[config.mk]
export PLATFORM = ihp-sg13g2
export DESIGN_NAME = tug_arena_flat
export DESIGN_NICKNAME = d
export VERILOG_FILES = /design/src/rtl/tug_pkg.sv /design/src/rtl/tug_arena_if.sv /design/src/rtl/tug_arena_hold_timer.sv /design/src/rtl/tug_arena.sv /design/src/flat_wrapper.sv
export SDC_FILE = /design/constraint.sdc
export NUM_CORES = 1
export LEC_CHECK = 0
export BUFFER_PORTS_ARGS = -buffer_cell sg13g2_buf_4
export CAP_MARGIN = 30
export CORE_UTILIZATION = 45
export DETAILED_ROUTE_END_ITERATION = 7
export GPL_TIMING_DRIVEN = 1
export PLACE_DENSITY = 0.66
export SETUP_SLACK_MARGIN = 0.3
export SLEW_MARGIN = 25
export SYNTH_ARGS = -nofsm -noshare
export SYNTH_HDL_FRONTEND = slang
export SYNTH_SLANG_ARGS = --single-unit
export TNS_END_PERCENT = 30
[constraint.sdc]
create_clock -name clk -period 1.3 [get_ports clk]
set_input_delay 0.26 -clock clk [delete_from_list [all_inputs] [get_ports clk]]
set_output_delay 0.26 -clock clk [all_outputs]
set_load 0.05 [all_outputs]
[src/rtl/tug_pkg.sv]
// Shared types for the tug-of-war game core: game state and round-winner codes.
package tug_pkg;

    typedef enum logic [1:0] {
        PLAY      = 2'd0,
        ROUND_END = 2'd1,
        MATCH_END = 2'd2
    } tug_state_t;

    localparam logic [1:0] WIN_NONE  = 2'b00;
    localparam logic [1:0] WIN_RIGHT = 2'b01;
    localparam logic [1:0] WIN_LEFT  = 2'b10;

endpackage

[src/rtl/tug_arena_if.sv]
// Player-press and display bundle between the press conditioners, the game core and the displays.
interface tug_arena_if #(
    parameter int N_LIGHTS = 9
) ();

    logic                left_press;
    logic                right_press;
    logic                new_match;
    logic [N_LIGHTS-1:0] lights;
    logic [3:0]          left_score;
    logic [3:0]          right_score;
    logic                round_done;
    logic [1:0]          round_winner;
    logic                match_over;
    logic                match_winner;

    modport master (
        output left_press, right_press, new_match,
        input  lights, left_score, right_score, round_done,
        input  round_winner, match_over, match_winner
    );

    modport slave (
        input  left_press, right_press, new_match,
        output lights, left_score, right_score, round_done,
        output round_winner, match_over, match_winner
    );

endinterface

[src/rtl/tug_arena_hold_timer.sv]
// Loadable down-counter that times the blank period between rounds.
module hold_timer #(
    parameter int HOLD_CYCLES = 4,
    parameter int LOAD_VALUE  = HOLD_CYCLES - 1
) (
    input  logic clk,
    input  logic reset,
    input  logic load,
    input  logic clear,
    output logic done
);

    localparam int W = $clog2(HOLD_CYCLES + 1);

    logic [W-1:0] r_count;

    always_ff @(posedge clk or posedge reset) begin
        if (reset) begin
            r_count <= '0;
        end else if (clear) begin
            r_count <= '0;
        end else if (load) begin
            r_count <= W'(LOAD_VALUE);
        end else if (r_count != '0) begin
            r_count <= r_count - W'(1);
        end
    end

    assign done = (r_count == '0);

endmodule

[src/rtl/tug_arena.sv]
// Tug-of-war game core: rope position, per-player round scores and best-of match control.
module tug_arena
    import tug_pkg::*;
#(
    parameter int N_LIGHTS    = 9,
    parameter int WIN_SCORE   = 7,
    parameter int HOLD_CYCLES = 4
) (
    input  logic        clk,
    input  logic        reset,
    tug_arena_if.slave  bus
);

    localparam int             PW     = $clog2(N_LIGHTS);
    localparam logic [PW-1:0]  CENTER = PW'((N_LIGHTS - 1) / 2);
    localparam logic [PW-1:0]  LAST   = PW'(N_LIGHTS - 1);
    localparam logic [3:0]     WIN    = 4'(WIN_SCORE);

    tug_state_t    r_state;
    logic [PW-1:0] r_pos;
    logic [3:0]    r_left_score;
    logic [3:0]    r_right_score;
    logic          r_round_done;
    logic [1:0]    r_round_winner;
    logic          r_match_winner;

    logic       w_right_only;
    logic       w_left_only;
    logic       w_right_win;
    logic       w_left_win;
    logic [3:0] w_right_next;
    logic [3:0] w_left_next;
    logic       w_timer_load;
    logic       w_timer_done;

    assign w_right_only = bus.right_press & ~bus.left_press;
    assign w_left_only  = bus.left_press & ~bus.right_press;
    assign w_right_win  = (r_state == PLAY) & ~bus.new_match & w_right_only & (r_pos == '0);
    assign w_left_win   = (r_state == PLAY) & ~bus.new_match & w_left_only & (r_pos == LAST);

    assign w_right_next = (r_right_score < WIN) ? r_right_score + 4'd1 : r_right_score;
    assign w_left_next  = (r_left_score < WIN) ? r_left_score + 4'd1 : r_left_score;

    assign w_timer_load = (w_right_win & (w_right_next != WIN)) |
                          (w_left_win & (w_left_next != WIN));

    // The deciding edge already opens the first blank cycle, so the timer runs one short.
    hold_timer #(
        .HOLD_CYCLES(HOLD_CYCLES),
        .LOAD_VALUE (HOLD_CYCLES - 1)
    ) u_hold_timer (
        .clk  (clk),
        .reset(reset),
        .load (w_timer_load),
        .clear(bus.new_match),
        .done (w_timer_done)
    );

    always_ff @(posedge clk or posedge reset) begin
        if (reset) begin
            r_state        <= PLAY;
            r_pos          <= CENTER;
            r_left_score   <= '0;
            r_right_score  <= '0;
            r_round_done   <= 1'b0;
            r_round_winner <= WIN_NONE;
            r_match_winner <= 1'b0;
        end else begin
            r_round_done <= 1'b0;
            if (bus.new_match) begin
                r_state        <= PLAY;
                r_pos          <= CENTER;
                r_left_score   <= '0;
                r_right_score  <= '0;
                r_round_winner <= WIN_NONE;
                r_match_winner <= 1'b0;
            end else begin
                case (r_state)
                    PLAY: begin
                        if (w_right_win) begin
                            r_right_score  <= w_right_next;
                            r_round_winner <= WIN_RIGHT;
                            r_round_done   <= 1'b1;
                            if (w_right_next == WIN) begin
                                r_state        <= MATCH_END;
                                r_match_winner <= 1'b0;
                            end else begin
                                r_state <= ROUND_END;
                            end
                        end else if (w_left_win) begin
                            r_left_score   <= w_left_next;
                            r_round_winner <= WIN_LEFT;
                            r_round_done   <= 1'b1;
                            if (w_left_next == WIN) begin
                                r_state        <= MATCH_END;
                                r_match_winner <= 1'b1;
                            end else begin
                                r_state <= ROUND_END;
                            end
                        end else if (w_right_only) begin
                            r_pos <= r_pos - PW'(1);
                        end else if (w_left_only) begin
                            r_pos <= r_pos + PW'(1);
                        end
                    end
                    ROUND_END: begin
                        if (w_timer_done) begin
                            r_state <= PLAY;
                            r_pos   <= CENTER;
                        end
                    end
                    default: begin
                    end
                endcase
            end
        end
    end

    assign bus.lights       = (r_state == PLAY) ? (N_LIGHTS'(1) << r_pos) : '0;
    assign bus.left_score   = r_left_score;
    assign bus.right_score  = r_right_score;
    assign bus.round_done   = r_round_done;
    assign bus.round_winner = r_round_winner;
    assign bus.match_over   = (r_state == MATCH_END);
    assign bus.match_winner = r_match_winner;

endmodule

[src/flat_wrapper.sv]
// flat-port wrapper written by rule: the top's interface ports become plain ports
module tug_arena_flat import tug_pkg::*;
#(
    parameter int N_LIGHTS    = 9,
    parameter int WIN_SCORE   = 7,
    parameter int HOLD_CYCLES = 4
)
  (clk, reset, bus_left_press, bus_right_press, bus_new_match, bus_lights, bus_left_score, bus_right_score, bus_round_done, bus_round_winner, bus_match_over, bus_match_winner);
  tug_arena_if #(.N_LIGHTS(N_LIGHTS)) bus_i ();
  input  logic clk;
  input  logic reset;
  input wire logic [$bits(bus_i.left_press)-1:0] bus_left_press;
  input wire logic [$bits(bus_i.right_press)-1:0] bus_right_press;
  input wire logic [$bits(bus_i.new_match)-1:0] bus_new_match;
  output wire logic [$bits(bus_i.lights)-1:0] bus_lights;
  output wire logic [$bits(bus_i.left_score)-1:0] bus_left_score;
  output wire logic [$bits(bus_i.right_score)-1:0] bus_right_score;
  output wire logic [$bits(bus_i.round_done)-1:0] bus_round_done;
  output wire logic [$bits(bus_i.round_winner)-1:0] bus_round_winner;
  output wire logic [$bits(bus_i.match_over)-1:0] bus_match_over;
  output wire logic [$bits(bus_i.match_winner)-1:0] bus_match_winner;
  assign bus_i.left_press = bus_left_press;
  assign bus_i.right_press = bus_right_press;
  assign bus_i.new_match = bus_new_match;
  assign bus_lights = bus_i.lights;
  assign bus_left_score = bus_i.left_score;
  assign bus_right_score = bus_i.right_score;
  assign bus_round_done = bus_i.round_done;
  assign bus_round_winner = bus_i.round_winner;
  assign bus_match_over = bus_i.match_over;
  assign bus_match_winner = bus_i.match_winner;
  tug_arena #(.N_LIGHTS(N_LIGHTS), .WIN_SCORE(WIN_SCORE), .HOLD_CYCLES(HOLD_CYCLES)) u_core (.clk(clk), .reset(reset), .bus(bus_i));
endmodule
==> reports/metrics.cfg, run 1 <==
[route]
dr_total_vias=1230
ant_nets=0
drt-initial-drc-count=96
via_per_inst=6.00
drc=0
route.detailed.wl_per_inst_um=21.5
dr.pass1.iters=4
routed_wl_mm=4.41

[clocking]
clock-root-buffer=buf_2
numCtsBuffers=5
clkLatencyLatePin_ps=190
cts.clk_slew.worst_paths_ps=60
cts_tree=done
hold_buffers=0
clock_sinks=21
cts_buffer_depth=2
cts_max_level=2

[grt]
grt_usage_pct=6.04
grt_max_degree=9
antenna_found_initial=0
first_global_vias=1231
grt_pass1_wl_mm=7.37
grt_overflow=0

[power]
p_leak_uw=0.127
power_density_nw_per_um2=489
peakVddDrop_mv=8.98

[die]
die_h_um=104
core_area_um2=4700
boundaryPins=27
initial_utilization_pct=46.1
dieArea_um2=10900
dieWidth_um=104
tap_cells=0
rows=18

[finish]
post_route_cells_drive_above_1_share_pct=30.2
multi_input_area_um2=1090
fin_cells=205
area_delta_synth_final_pct=38.0
utilization_pct=63.7
diodes=0
regArea_um2=1030
nFillCells=246
fin_nets=209

[sta]
timing.final.crit_share_pct=97.4
setup-violations-final=0
tightestPinTransition_ps=204
drv_fanout=0
min_period_ps=1270
setup_tns_ps=0
finalHoldViolCount=0
final_max_slew_viol_count=0
fin_skew_ps=5.63
max_freq_mhz=790
slew_headroom_pct=91.8
fin_ws_ps=33.7
timing.hold.ws_ps=307
rsz0062_at_grt=yes

[setup_path]
timing.rr.end=u_core.r_pos[1]$_DFFE_PP0P_
reg2reg_setup_slack_ps=30
end_kind=flip-flop
reg2reg_depth=10
cpMaxStageDelayCell=dfrbpq_2
crit_chain=buf_2 > buf_2 > nor2_2 > nand4_1 > buf_2 > buf_1 > buf_8 > and3_1 > o21ai_1 > a21o_1
crit_path_frequent_cell=buf_2
start_kind=flip-flop
crit_path_max_fanout=7
arrival_ps=1350
required_ps=1380
reg2reg_from=u_core.r_state[0]$_DFFE_PP0P_
crit_type=reg2reg
max_stage_delay_ps=200

[hold_path]
min_path_type=reg2reg
hold-path-endpoint=u_core.bus.match_winner$_DFFE_PP0P_
whs_path_depth=2
worstHoldStart=u_core.bus.match_winner$_DFFE_PP0P_

[synth]
ys_seq_area_share_pct=47.4
syn_inst=142
syn_nets=147
ys_types=27
avgSynthCellArea_um2=15.3
ys_warn_count=1
syn-cell-area_um2=2170
synth-seq-cells=21

[placement]
dp_hpwl_mm=3.20
portBuffers=26
dp_cells=179
gp_congestion=0.477
place_ws_ps=36.3

[run]
max-cap-violations=0

[outcome]
status=completed

==> final cells by class <==
cell class	instances	area share, %
clock inverter	3	0.545
timing repair buffer	59	25.0
clock buffer	5	1.52
multi-input combinational	107	36.5
sequential	21	34.5
inverter	10	1.82
==> registers in the layout, indices dropped and copies added, names as in the netlist <==
register	count
u_core.bus.right_score	4
u_core.r_state	2
u_core.bus.round_done	1
u_core.u_hold_timer.r_count	3
u_core.bus.match_winner	1
u_core.bus.round_winner	2
u_core.r_pos	4
u_core.bus.left_score	4
==> routing by layer <==
metal	routed length [µm]	track usage (%)	vias up	part of all wire, %
Metal5	14	0	-	0.32
Metal4	170	0.271	3	3.9
Metal3	1880	9.16	39	43
Metal2	2340	15.6	556	53
Metal1	-	-	632	-
==> cell families after synthesis <==
| kind of cell | share of synthesized area [%] |
|---|---|
| xor gates and xnor gates | 1.34 |
| AOI/OAI and AO/OA | 10.4 |
| buffers and inverters | 4.52 |
| muxes | 0.836 |
| DFF | 47.4 |
| and+or+nand+nor | 35.5 |
==> how the worst max path moves through the flow <==
stage	startpoint	endpoint	cells past startpoint
detailed placement	bus_right_press	u_core.r_pos[1]$_DFFE_PP0P_	8
global route	u_core.r_state[0]$_DFFE_PP0P_	u_core.r_pos[1]$_DFFE_PP0P_	10
finish	u_core.r_state[0]$_DFFE_PP0P_	u_core.r_pos[1]$_DFFE_PP0P_	10
CTS	u_core.r_state[1]$_DFFE_PP0P_	bus_lights[4]	4
global placement	bus_right_press	u_core.r_pos[1]$_DFFE_PP0P_	8
floorplan	u_core.r_state[0]$_DFFE_PP0P_	bus_lights[5]	3
==> through the flow <==
step                      instance area (µm²)  power [µW]
after CTS                                2860        1450
after global routing                     2990        1530
after detailed placement                 2630        1190
final                                    2990        1460
after floorplan                          2180        1100
after global placement                   2630        1190
==> Yosys cell counts <==
cell       n  area share [%]
nand3_1    5             2.1
a22oi_1    5             2.5
nor2b_1    8             3.3
nand2_1    8             2.7
buf_4      2             1.3
xnor2_1    2             1.3
nor4_2     1             1.0
dfrbpq_1  21              47
nand2b_1   5             2.1
or4_1      1            0.67
and2_1     5             2.1
nand4_1    4             2.0
mux2_1     1            0.84
inv_1     10             2.5
buf_1      2            0.67
or3_1      2             1.2
nor3_1     9             3.8
o21ai_1    7             2.9
a21o_1     1            0.59
nor2_1    18             6.0
nor3_2     2             1.5
nor2b_2    1            0.59
and3_1     4             2.3
a21oi_1    9             3.8
a221oi_1   1            0.67
or2_1      5             2.1
and4_1     3             2.0
==> worst max-delay path: cells and delay by family, from the launching register on <==
| kind | cells | cell delay [ps] |
|---|---|---|
| AOI/OAI and AO/OA | 2 | 200 |
| DFF | 1 | 200 |
| and+or+nand+nor | 3 | 290 |
| buffers and inverters | 5 | 450 |
==> power by group <==
part	internal, µW	switching, µW
combinational	151	180
sequential	898	12.9
clock	83.8	138
total	1130	331
==> timing repair <==
action,4_1_cts,5_1_grt
gates resized for setup,19,14
pin swaps,9,14
setup buffers,10,8
hold endpoints to repair,0,0
endpoints found under the setup margin,28,29
==> cells in the final DEF, fill, tap and decap left out, types with 5 or more instances in the layout <==
| cell type | count |
|---|---|
| buf_1 | 21 |
| dfrbpq_1 | 18 |
| buf_4 | 17 |
| buf_2 | 15 |
| inv_1 | 13 |
| nor2_1 | 11 |
| buf_8 | 11 |
| a21oi_1 | 9 |
| nor2_2 | 7 |
| nand2_1 | 7 |
| o21ai_1 | 7 |
| nor3_1 | 7 |
| nor2b_1 | 6 |
| or2_1 | 5 |
| and2_1 | 5 |
| a22oi_1 | 5 |
| nand3_1 | 5 |
| nand2b_1 | 5 |
No activity file was read; power rests on OpenSTA's default activity.
==> run 2: changes to the inputs <==
--- a/config.mk
+++ b/config.mk
@@ -10,6 +10,7 @@
 export CORE_UTILIZATION = 45
 export DETAILED_ROUTE_END_ITERATION = 7
 export GPL_TIMING_DRIVEN = 1
+export MAX_ROUTING_LAYER = Metal4
 export PLACE_DENSITY = 0.66
 export SETUP_SLACK_MARGIN = 0.3
 export SLEW_MARGIN = 25
==> run 2 against run 1 <==
Register-to-register slack about the same. Sequential share of layout area unchanged. Non-clock buffer count unchanged. Largest power group unchanged.
==> reports/metrics.cfg, run 2 (synthesis results as in run 1) <==
[outcome]
status=completed

[power]
peakVddDrop_mv=8.97  ; -0.14%
power_frac_comb_pct=22.6  ; about the same
p_leak_uw=0.127  ; unchanged
switchingPower_uw=332  ; +0.27%
p_sw_share_pct=22.7  ; +0.047 points
p_int_uw=1130  ; about the same
seqPwrFrac_pct=62.2  ; about the same
clkPwrFrac_pct=15.3  ; about the same
power_density_nw_per_um2=489  ; about the same

[clocking]
clock-root-buffer=buf_2
cts_buffer_depth=2  ; unchanged
cts_max_level=2  ; unchanged
numCtsBuffers=5  ; unchanged
cts_tree=done
cts.clk_slew.worst_paths_ps=60  ; about the same
clkLatencyLatePin_ps=200  ; about the same
clock_sinks=21  ; unchanged

[die]
die_h_um=104  ; unchanged
initial_utilization_pct=46.1  ; unchanged
boundaryPins=27  ; unchanged
dieWidth_um=104  ; unchanged
dieArea_um2=10900  ; unchanged
rows=18  ; unchanged
core_area_um2=4700  ; unchanged
tap_cells=0  ; unchanged

[sta]
drv_fanout=0  ; unchanged
setup-violations-final=0  ; unchanged
finalHoldViolCount=0  ; unchanged
rsz0062_at_grt=yes
final_max_slew_viol_count=0  ; unchanged
fin_skew_ps=4.21  ; -1.43 ps
tightestPinTransition_ps=201  ; -3.42 ps
slew_headroom_pct=92.0  ; +0.14 points
timing.final.crit_share_pct=96.6  ; -0.85 points
max_freq_mhz=797  ; +0.88%
min_period_ps=1260  ; -11.0 ps

[grt]
antenna_found_initial=0  ; unchanged
grt_pass1_wl_mm=7.36  ; about the same
grt_usage_pct=8.42  ; +2.4 points
first_global_vias=1242  ; +0.89%
grt_max_degree=9  ; unchanged
grt_overflow=0  ; unchanged

[route]
ant_nets=0  ; unchanged
drc=0  ; unchanged
dr_total_vias=1227  ; -0.24%
route.detailed.wl_per_inst_um=21.5  ; -0.11%
dr_wl_metal3_mm=1.89  ; +0.37%
wl_metal2_mm=2.34  ; about the same
drt-initial-drc-count=94  ; -2.1%
dr_wl_metal4_um=172  ; +1.2%
via_per_inst=5.99  ; -0.24%
routed_wl_mm=4.41  ; -0.11%
dr.pass1.iters=4  ; unchanged

[setup_path]
crit_type=reg2reg
required_ps=1380  ; about the same
crit_path_max_fanout=7  ; unchanged
crit_path_frequent_cell=buf_2
cp_top_family=buffers and inverters
max_stage_delay_ps=200  ; about the same
start_kind=flip-flop
arrival_ps=1340  ; about the same
critPathBufInv=5  ; unchanged
reg2reg_setup_slack_ps=40  ; about the same
cpMaxStageDelayCell=dfrbpq_2
end_kind=flip-flop
crit_chain=buf_2 > buf_2 > nor2_2 > nand4_1 > buf_2 > buf_1 > buf_8 > and3_1 > o21ai_1 > a21o_1

[finish]
layout.cells.most_common_list=buf_1, dfrbpq_1, buf_4, buf_2, inv_1
utilization_pct=63.7  ; unchanged
final_area_um2=2990  ; unchanged
post_route_cells_drive_above_1_share_pct=30.2  ; unchanged
final_common_cell=buf_1
area_delta_synth_final_pct=38.0  ; unchanged
fin_nets=209  ; unchanged
diodes=0  ; unchanged

[run]
max-cap-violations=0  ; unchanged

[placement]
portBuffers=26  ; unchanged
dp_hpwl_mm=3.20  ; unchanged
place_area_um2=2630  ; unchanged
gp_congestion=0.595  ; +25%

[hold_path]
min_path_type=reg2reg

-- run 2: layout make-up --
type                       instances  area (µm²)
clock inverter                     3        16.3
sequential                        21        1030
fill                             246        1710
inverter                          10        54.4
multi-input combinational        107        1090
timing repair buffer              59         749
clock buffer                       5        45.4
-- run 2: path summary, 6_finish.rpt --
path / from / to / cells after the start
setup / recovery: u_core.r_state[0]$_DFFE_PP0P_ / u_core.r_pos[1]$_DFFE_PP0P_ / 10
hold / removal: u_core.bus.match_winner$_DFFE_PP0P_ / u_core.bus.match_winner$_DFFE_PP0P_ / 2
max in group asynchronous: reset / u_core.u_hold_timer.r_count[0]$_DFFE_PP0P_ / 3
hold reg to reg: u_core.bus.match_winner$_DFFE_PP0P_ / u_core.bus.match_winner$_DFFE_PP0P_ / 2
setup reg to reg: u_core.r_state[0]$_DFFE_PP0P_ / u_core.r_pos[1]$_DFFE_PP0P_ / 10
min in group asynchronous: reset / u_core.bus.round_winner[1]$_DFFE_PP0P_ / 2
-- run 2: metrics by stage --
stage          setup TNS (ps)  std cells  total power, µW  hold slack, ps  worst slack, ps
2_1_floorplan               0        142             1100             284              213
3_3_place_gp                0        179             1190             289             52.8
3_5_place_dp                0        179             1190             291             36.3
4_1_cts                     0        197             1450             315             48.6
5_1_grt                  -466        205             1530             328            -64.9
6_report                    0        205             1460             306             44.8
-- run 2: worst register-to-register path: stages (launching register included) --
cell	delay [ps]
dfrbpq_2	200
buf_2	80
buf_2	80
nor2_2	100
nand4_1	110
buf_2	130
buf_1	90
buf_8	80
and3_1	80
o21ai_1	90
a21o_1	110
-- run 2: what timing repair did --
item / in CTS / in global routing
hold buffers: 0 / 0
setup endpoints to repair: 28 / 29
setup buffers: 10 / 8
gates resized for setup: 19 / 14
pin swaps: 9 / 14
-- run 2: power groups by stage --
stage               combinational [µW]  sequential (µW)  clock [µW]
detailed placement                 266              925           0
global placement                   263              925           0
CTS                                315              910         229
floorplan                          166              934           0
global route                       358              911         258
finish                             331              911         224
-- run 2: metal layers --
| metal | GRT usage (%) | share of wire, % | vias to the layer above |
|---|---|---|---|
| Metal5 | - | 0 | - |
| Metal4 | 0.271 | 3.9 | 0 |
| Metal3 | 9.16 | 43 | 39 |
| Metal2 | 15.6 | 53 | 559 |
| Metal1 | - | - | 629 |
==> run 3: changes to the inputs <==
--- a/config.mk
+++ b/config.mk
@@ -11,7 +11,7 @@
 export DETAILED_ROUTE_END_ITERATION = 7
 export GPL_TIMING_DRIVEN = 1
 export MAX_ROUTING_LAYER = Metal4
-export PLACE_DENSITY = 0.66
+export PLACE_DENSITY = 0.69
 export SETUP_SLACK_MARGIN = 0.3
 export SLEW_MARGIN = 25
 export SYNTH_ARGS = -nofsm -noshare
==> constraint.sdc (replaced) <==
create_clock -name clk -period 1.05 [get_ports clk]
set_input_delay 0.21 -clock clk [delete_from_list [all_inputs] [get_ports clk]]
set_output_delay 0.21 -clock clk [all_outputs]
set_load 0.05 [all_outputs]
==> run 3 against run 2 <==
The flow now finishes with violations (negative setup slack). Global-route usage rose by 0.63 points. Critical path depth down 5. Routed wire length up 6.9%. Final cell count increased by 9.3%. Worst hold slack lost 40 ps. Via count increased by 3.0%. Clock skew fell by 1.2 ps. Core utilization rose by 5.1 points. Worst setup slack worse by 190 ps. Power up 27%. Sequential power grew 24%. Clock power grew 25%.
==> reports/metrics.cfg, run 3 (synthesis results as in run 1) <==
[finish]
final_area_um2=3230  ; +7.9%
post_route_cells_drive_above_1_share_pct=35.7  ; +5.5 points
fin_nets=228  ; +9.1%
fin_cells=224  ; +9.3%
utilization_pct=68.7  ; +5.1 points
diodes=0  ; unchanged
final_common_cell=buf_1
layout.cells.most_common_list=buf_1, buf_8, dfrbpq_2, buf_2, inv_1
area_delta_synth_final_pct=48.9
nFillCells=244  ; -0.81%

[setup_path]
timing.rr.end=u_core.r_pos[3]$_DFFE_PP0P_
arrival_ps=980  ; -360 ps
crit_type=reg2out
end_kind=output pin
required_ps=840  ; -540 ps
cp-startpoint=u_core.r_state[0]$_DFFE_PP0P_
reg2reg_from=u_core.r_state[1]$_DFFE_PP0P_
reg2reg_setup_slack_ps=-60  ; -100 ps
crit_path_max_fanout=4  ; -3
start_kind=flip-flop
reg2reg_depth=7  ; -3
endpoint=bus_lights[5]

[sta]
timing.final.crit_share_pct=114
drv_fanout=0  ; unchanged
final_max_slew_viol_count=0  ; unchanged
rsz0062_at_grt=yes
max_freq_mhz=839
fin_skew_ps=2.96  ; -1.25 ps
fin_ws_ps=-142  ; -187 ps
finalHoldViolCount=0  ; unchanged
setup-violations-final=17  ; +17
min_period_ps=1190
slew_headroom_pct=91.4  ; -0.60 points
tightestPinTransition_ps=216  ; +15.0 ps

[placement]
dp_cells=204  ; +14%
gp_congestion=0.594  ; -0.15%
place_area_um2=2830  ; +7.8%
dp_hpwl_mm=3.68  ; +15%
portBuffers=26  ; unchanged

[clocking]
clock_sinks=21  ; unchanged
clkLatencyLatePin_ps=200  ; about the same
cts.clk_slew.worst_paths_ps=60  ; about the same
cts_tree=done
cts_buffer_depth=2  ; unchanged
cts_max_level=2  ; unchanged
clock-root-buffer=buf_2
numCtsBuffers=5  ; unchanged

[die]
tap_cells=0  ; unchanged
die_h_um=104  ; unchanged
rows=18  ; unchanged
core_area_um2=4700  ; unchanged
initial_utilization_pct=46.1  ; unchanged
dieWidth_um=104  ; unchanged
boundaryPins=27  ; unchanged
dieArea_um2=10900  ; unchanged

[outcome]
status=complete, but fails checks
violations=negative setup slack

[run]
max-cap-violations=0  ; unchanged

[power]
power_density_nw_per_um2=576  ; +18%
switchingPower_uw=429  ; +29%
power_frac_comb_pct=24.3  ; +1.7 points
peakVddDrop_mv=7.51  ; -16%
p_sw_share_pct=23.1  ; +0.38 points
p_int_uw=1430  ; +26%
p_leak_uw=0.117  ; -8.2%
seqPwrFrac_pct=60.7  ; -1.5 points
clkPwrFrac_pct=15.0  ; -0.3 points

[grt]
grt_util_metal2_pct=17.6  ; +2.0 points
grt_usage_pct=9.05  ; +0.63 points
grtUsagemetal3_pct=9.26  ; +0.10 points
grt.busiest_layer=Metal2
grt_pass1_wl_mm=7.86  ; +6.8%
antenna_found_initial=0  ; unchanged
grt_util_metal4_pct=0.226  ; -0.045 points
first_global_vias=1336  ; +7.6%
grt_overflow=0  ; unchanged
grt_max_degree=9  ; unchanged

[route]
dr.pass1.iters=4  ; unchanged
dr_wl_metal4_um=105  ; -39%
route.detailed.wl_per_inst_um=21.0  ; -2.2%
drt-initial-drc-count=39  ; -59%
drc=0  ; unchanged
dr_total_vias=1264  ; +3.0%
wl_metal2_mm=2.71  ; +16%
routed_wl_mm=4.71  ; +6.9%
ant_nets=0  ; unchanged
dr_wl_metal3_mm=1.89  ; +0.11%
via_per_inst=5.64  ; -5.7%

[hold_path]
min_path_type=in2async

[run 3: layout make-up]
cell class	instances	area (µm²)	share of cell area (%)
clock inverter	3	16.3	0.505
timing repair buffer	78	925	28.6
multi-input combinational	107	1130	35.0
clock buffer	5	45.4	1.40
sequential	21	1060	32.7
inverter	10	54.4	1.68
[run 3: worst min-delay path by stage]
stage / start / to / slack, ps / cells after the start
2_1_floorplan: u_core.u_hold_timer.r_count[2]$_DFFE_PP0P_ / u_core.u_hold_timer.r_count[2]$_DFFE_PP0P_ / 280 / 1
5_1_grt: reset / u_core.bus.left_score[2]$_DFFE_PP0P_ / 240 / 2
4_1_cts: reset / u_core.bus.left_score[2]$_DFFE_PP0P_ / 270 / 2
3_3_place_gp: u_core.bus.match_winner$_DFFE_PP0P_ / u_core.bus.match_winner$_DFFE_PP0P_ / 280 / 2
3_5_place_dp: u_core.bus.match_winner$_DFFE_PP0P_ / u_core.bus.match_winner$_DFFE_PP0P_ / 290 / 2
6_report: reset / u_core.bus.left_score[2]$_DFFE_PP0P_ / 270 / 2
[run 3: timing repair]
action | CTS | global route
gates cloned | 0 | 0
gates resized for setup | 31 | 17
setup buffers | 9 | 3
pin swaps | 18 | 13
hold buffers | 0 | 0
endpoints found under the setup margin | 37 | 41
[run 3: power by group through the flow]
| stage | Combinational [µW] | Clock [µW] | Sequential [µW] |
|---|---|---|---|
| floorplan | 213 | 0 | 1160 |
| global placement | 354 | 0 | 1140 |
| detailed placement | 365 | 0 | 1150 |
| CTS | 437 | 287 | 1130 |
| global route | 490 | 331 | 1130 |
| finish | 453 | 279 | 1130 |
[run 3: stage by stage]
step	hold slack, ps	TNS, ps	worst slack, ps	power, µW
after global routing	245	-3460	-236	1950
after detailed placement	294	-1170	-124	1510
after CTS	269	-1090	-156	1850
after floorplan	284	0	11.5	1380
final	266	-1090	-142	1860
after global placement	282	-812	-91.5	1500
[run 3: layer usage]
layer | share of wire (%) | vias up
Metal1 | - | 669
Metal2 | 58 | 574
Metal3 | 40 | 21
Metal4 | 2.2 | 0
Metal5 | 0 | -
[run 3: critical path, stage by stage (launching register included)]
cell,delay [ps]
dfrbpq_2,200
or2_1,120
or3_1,200
buf_2,100
nor2_2,60
buf_8,100
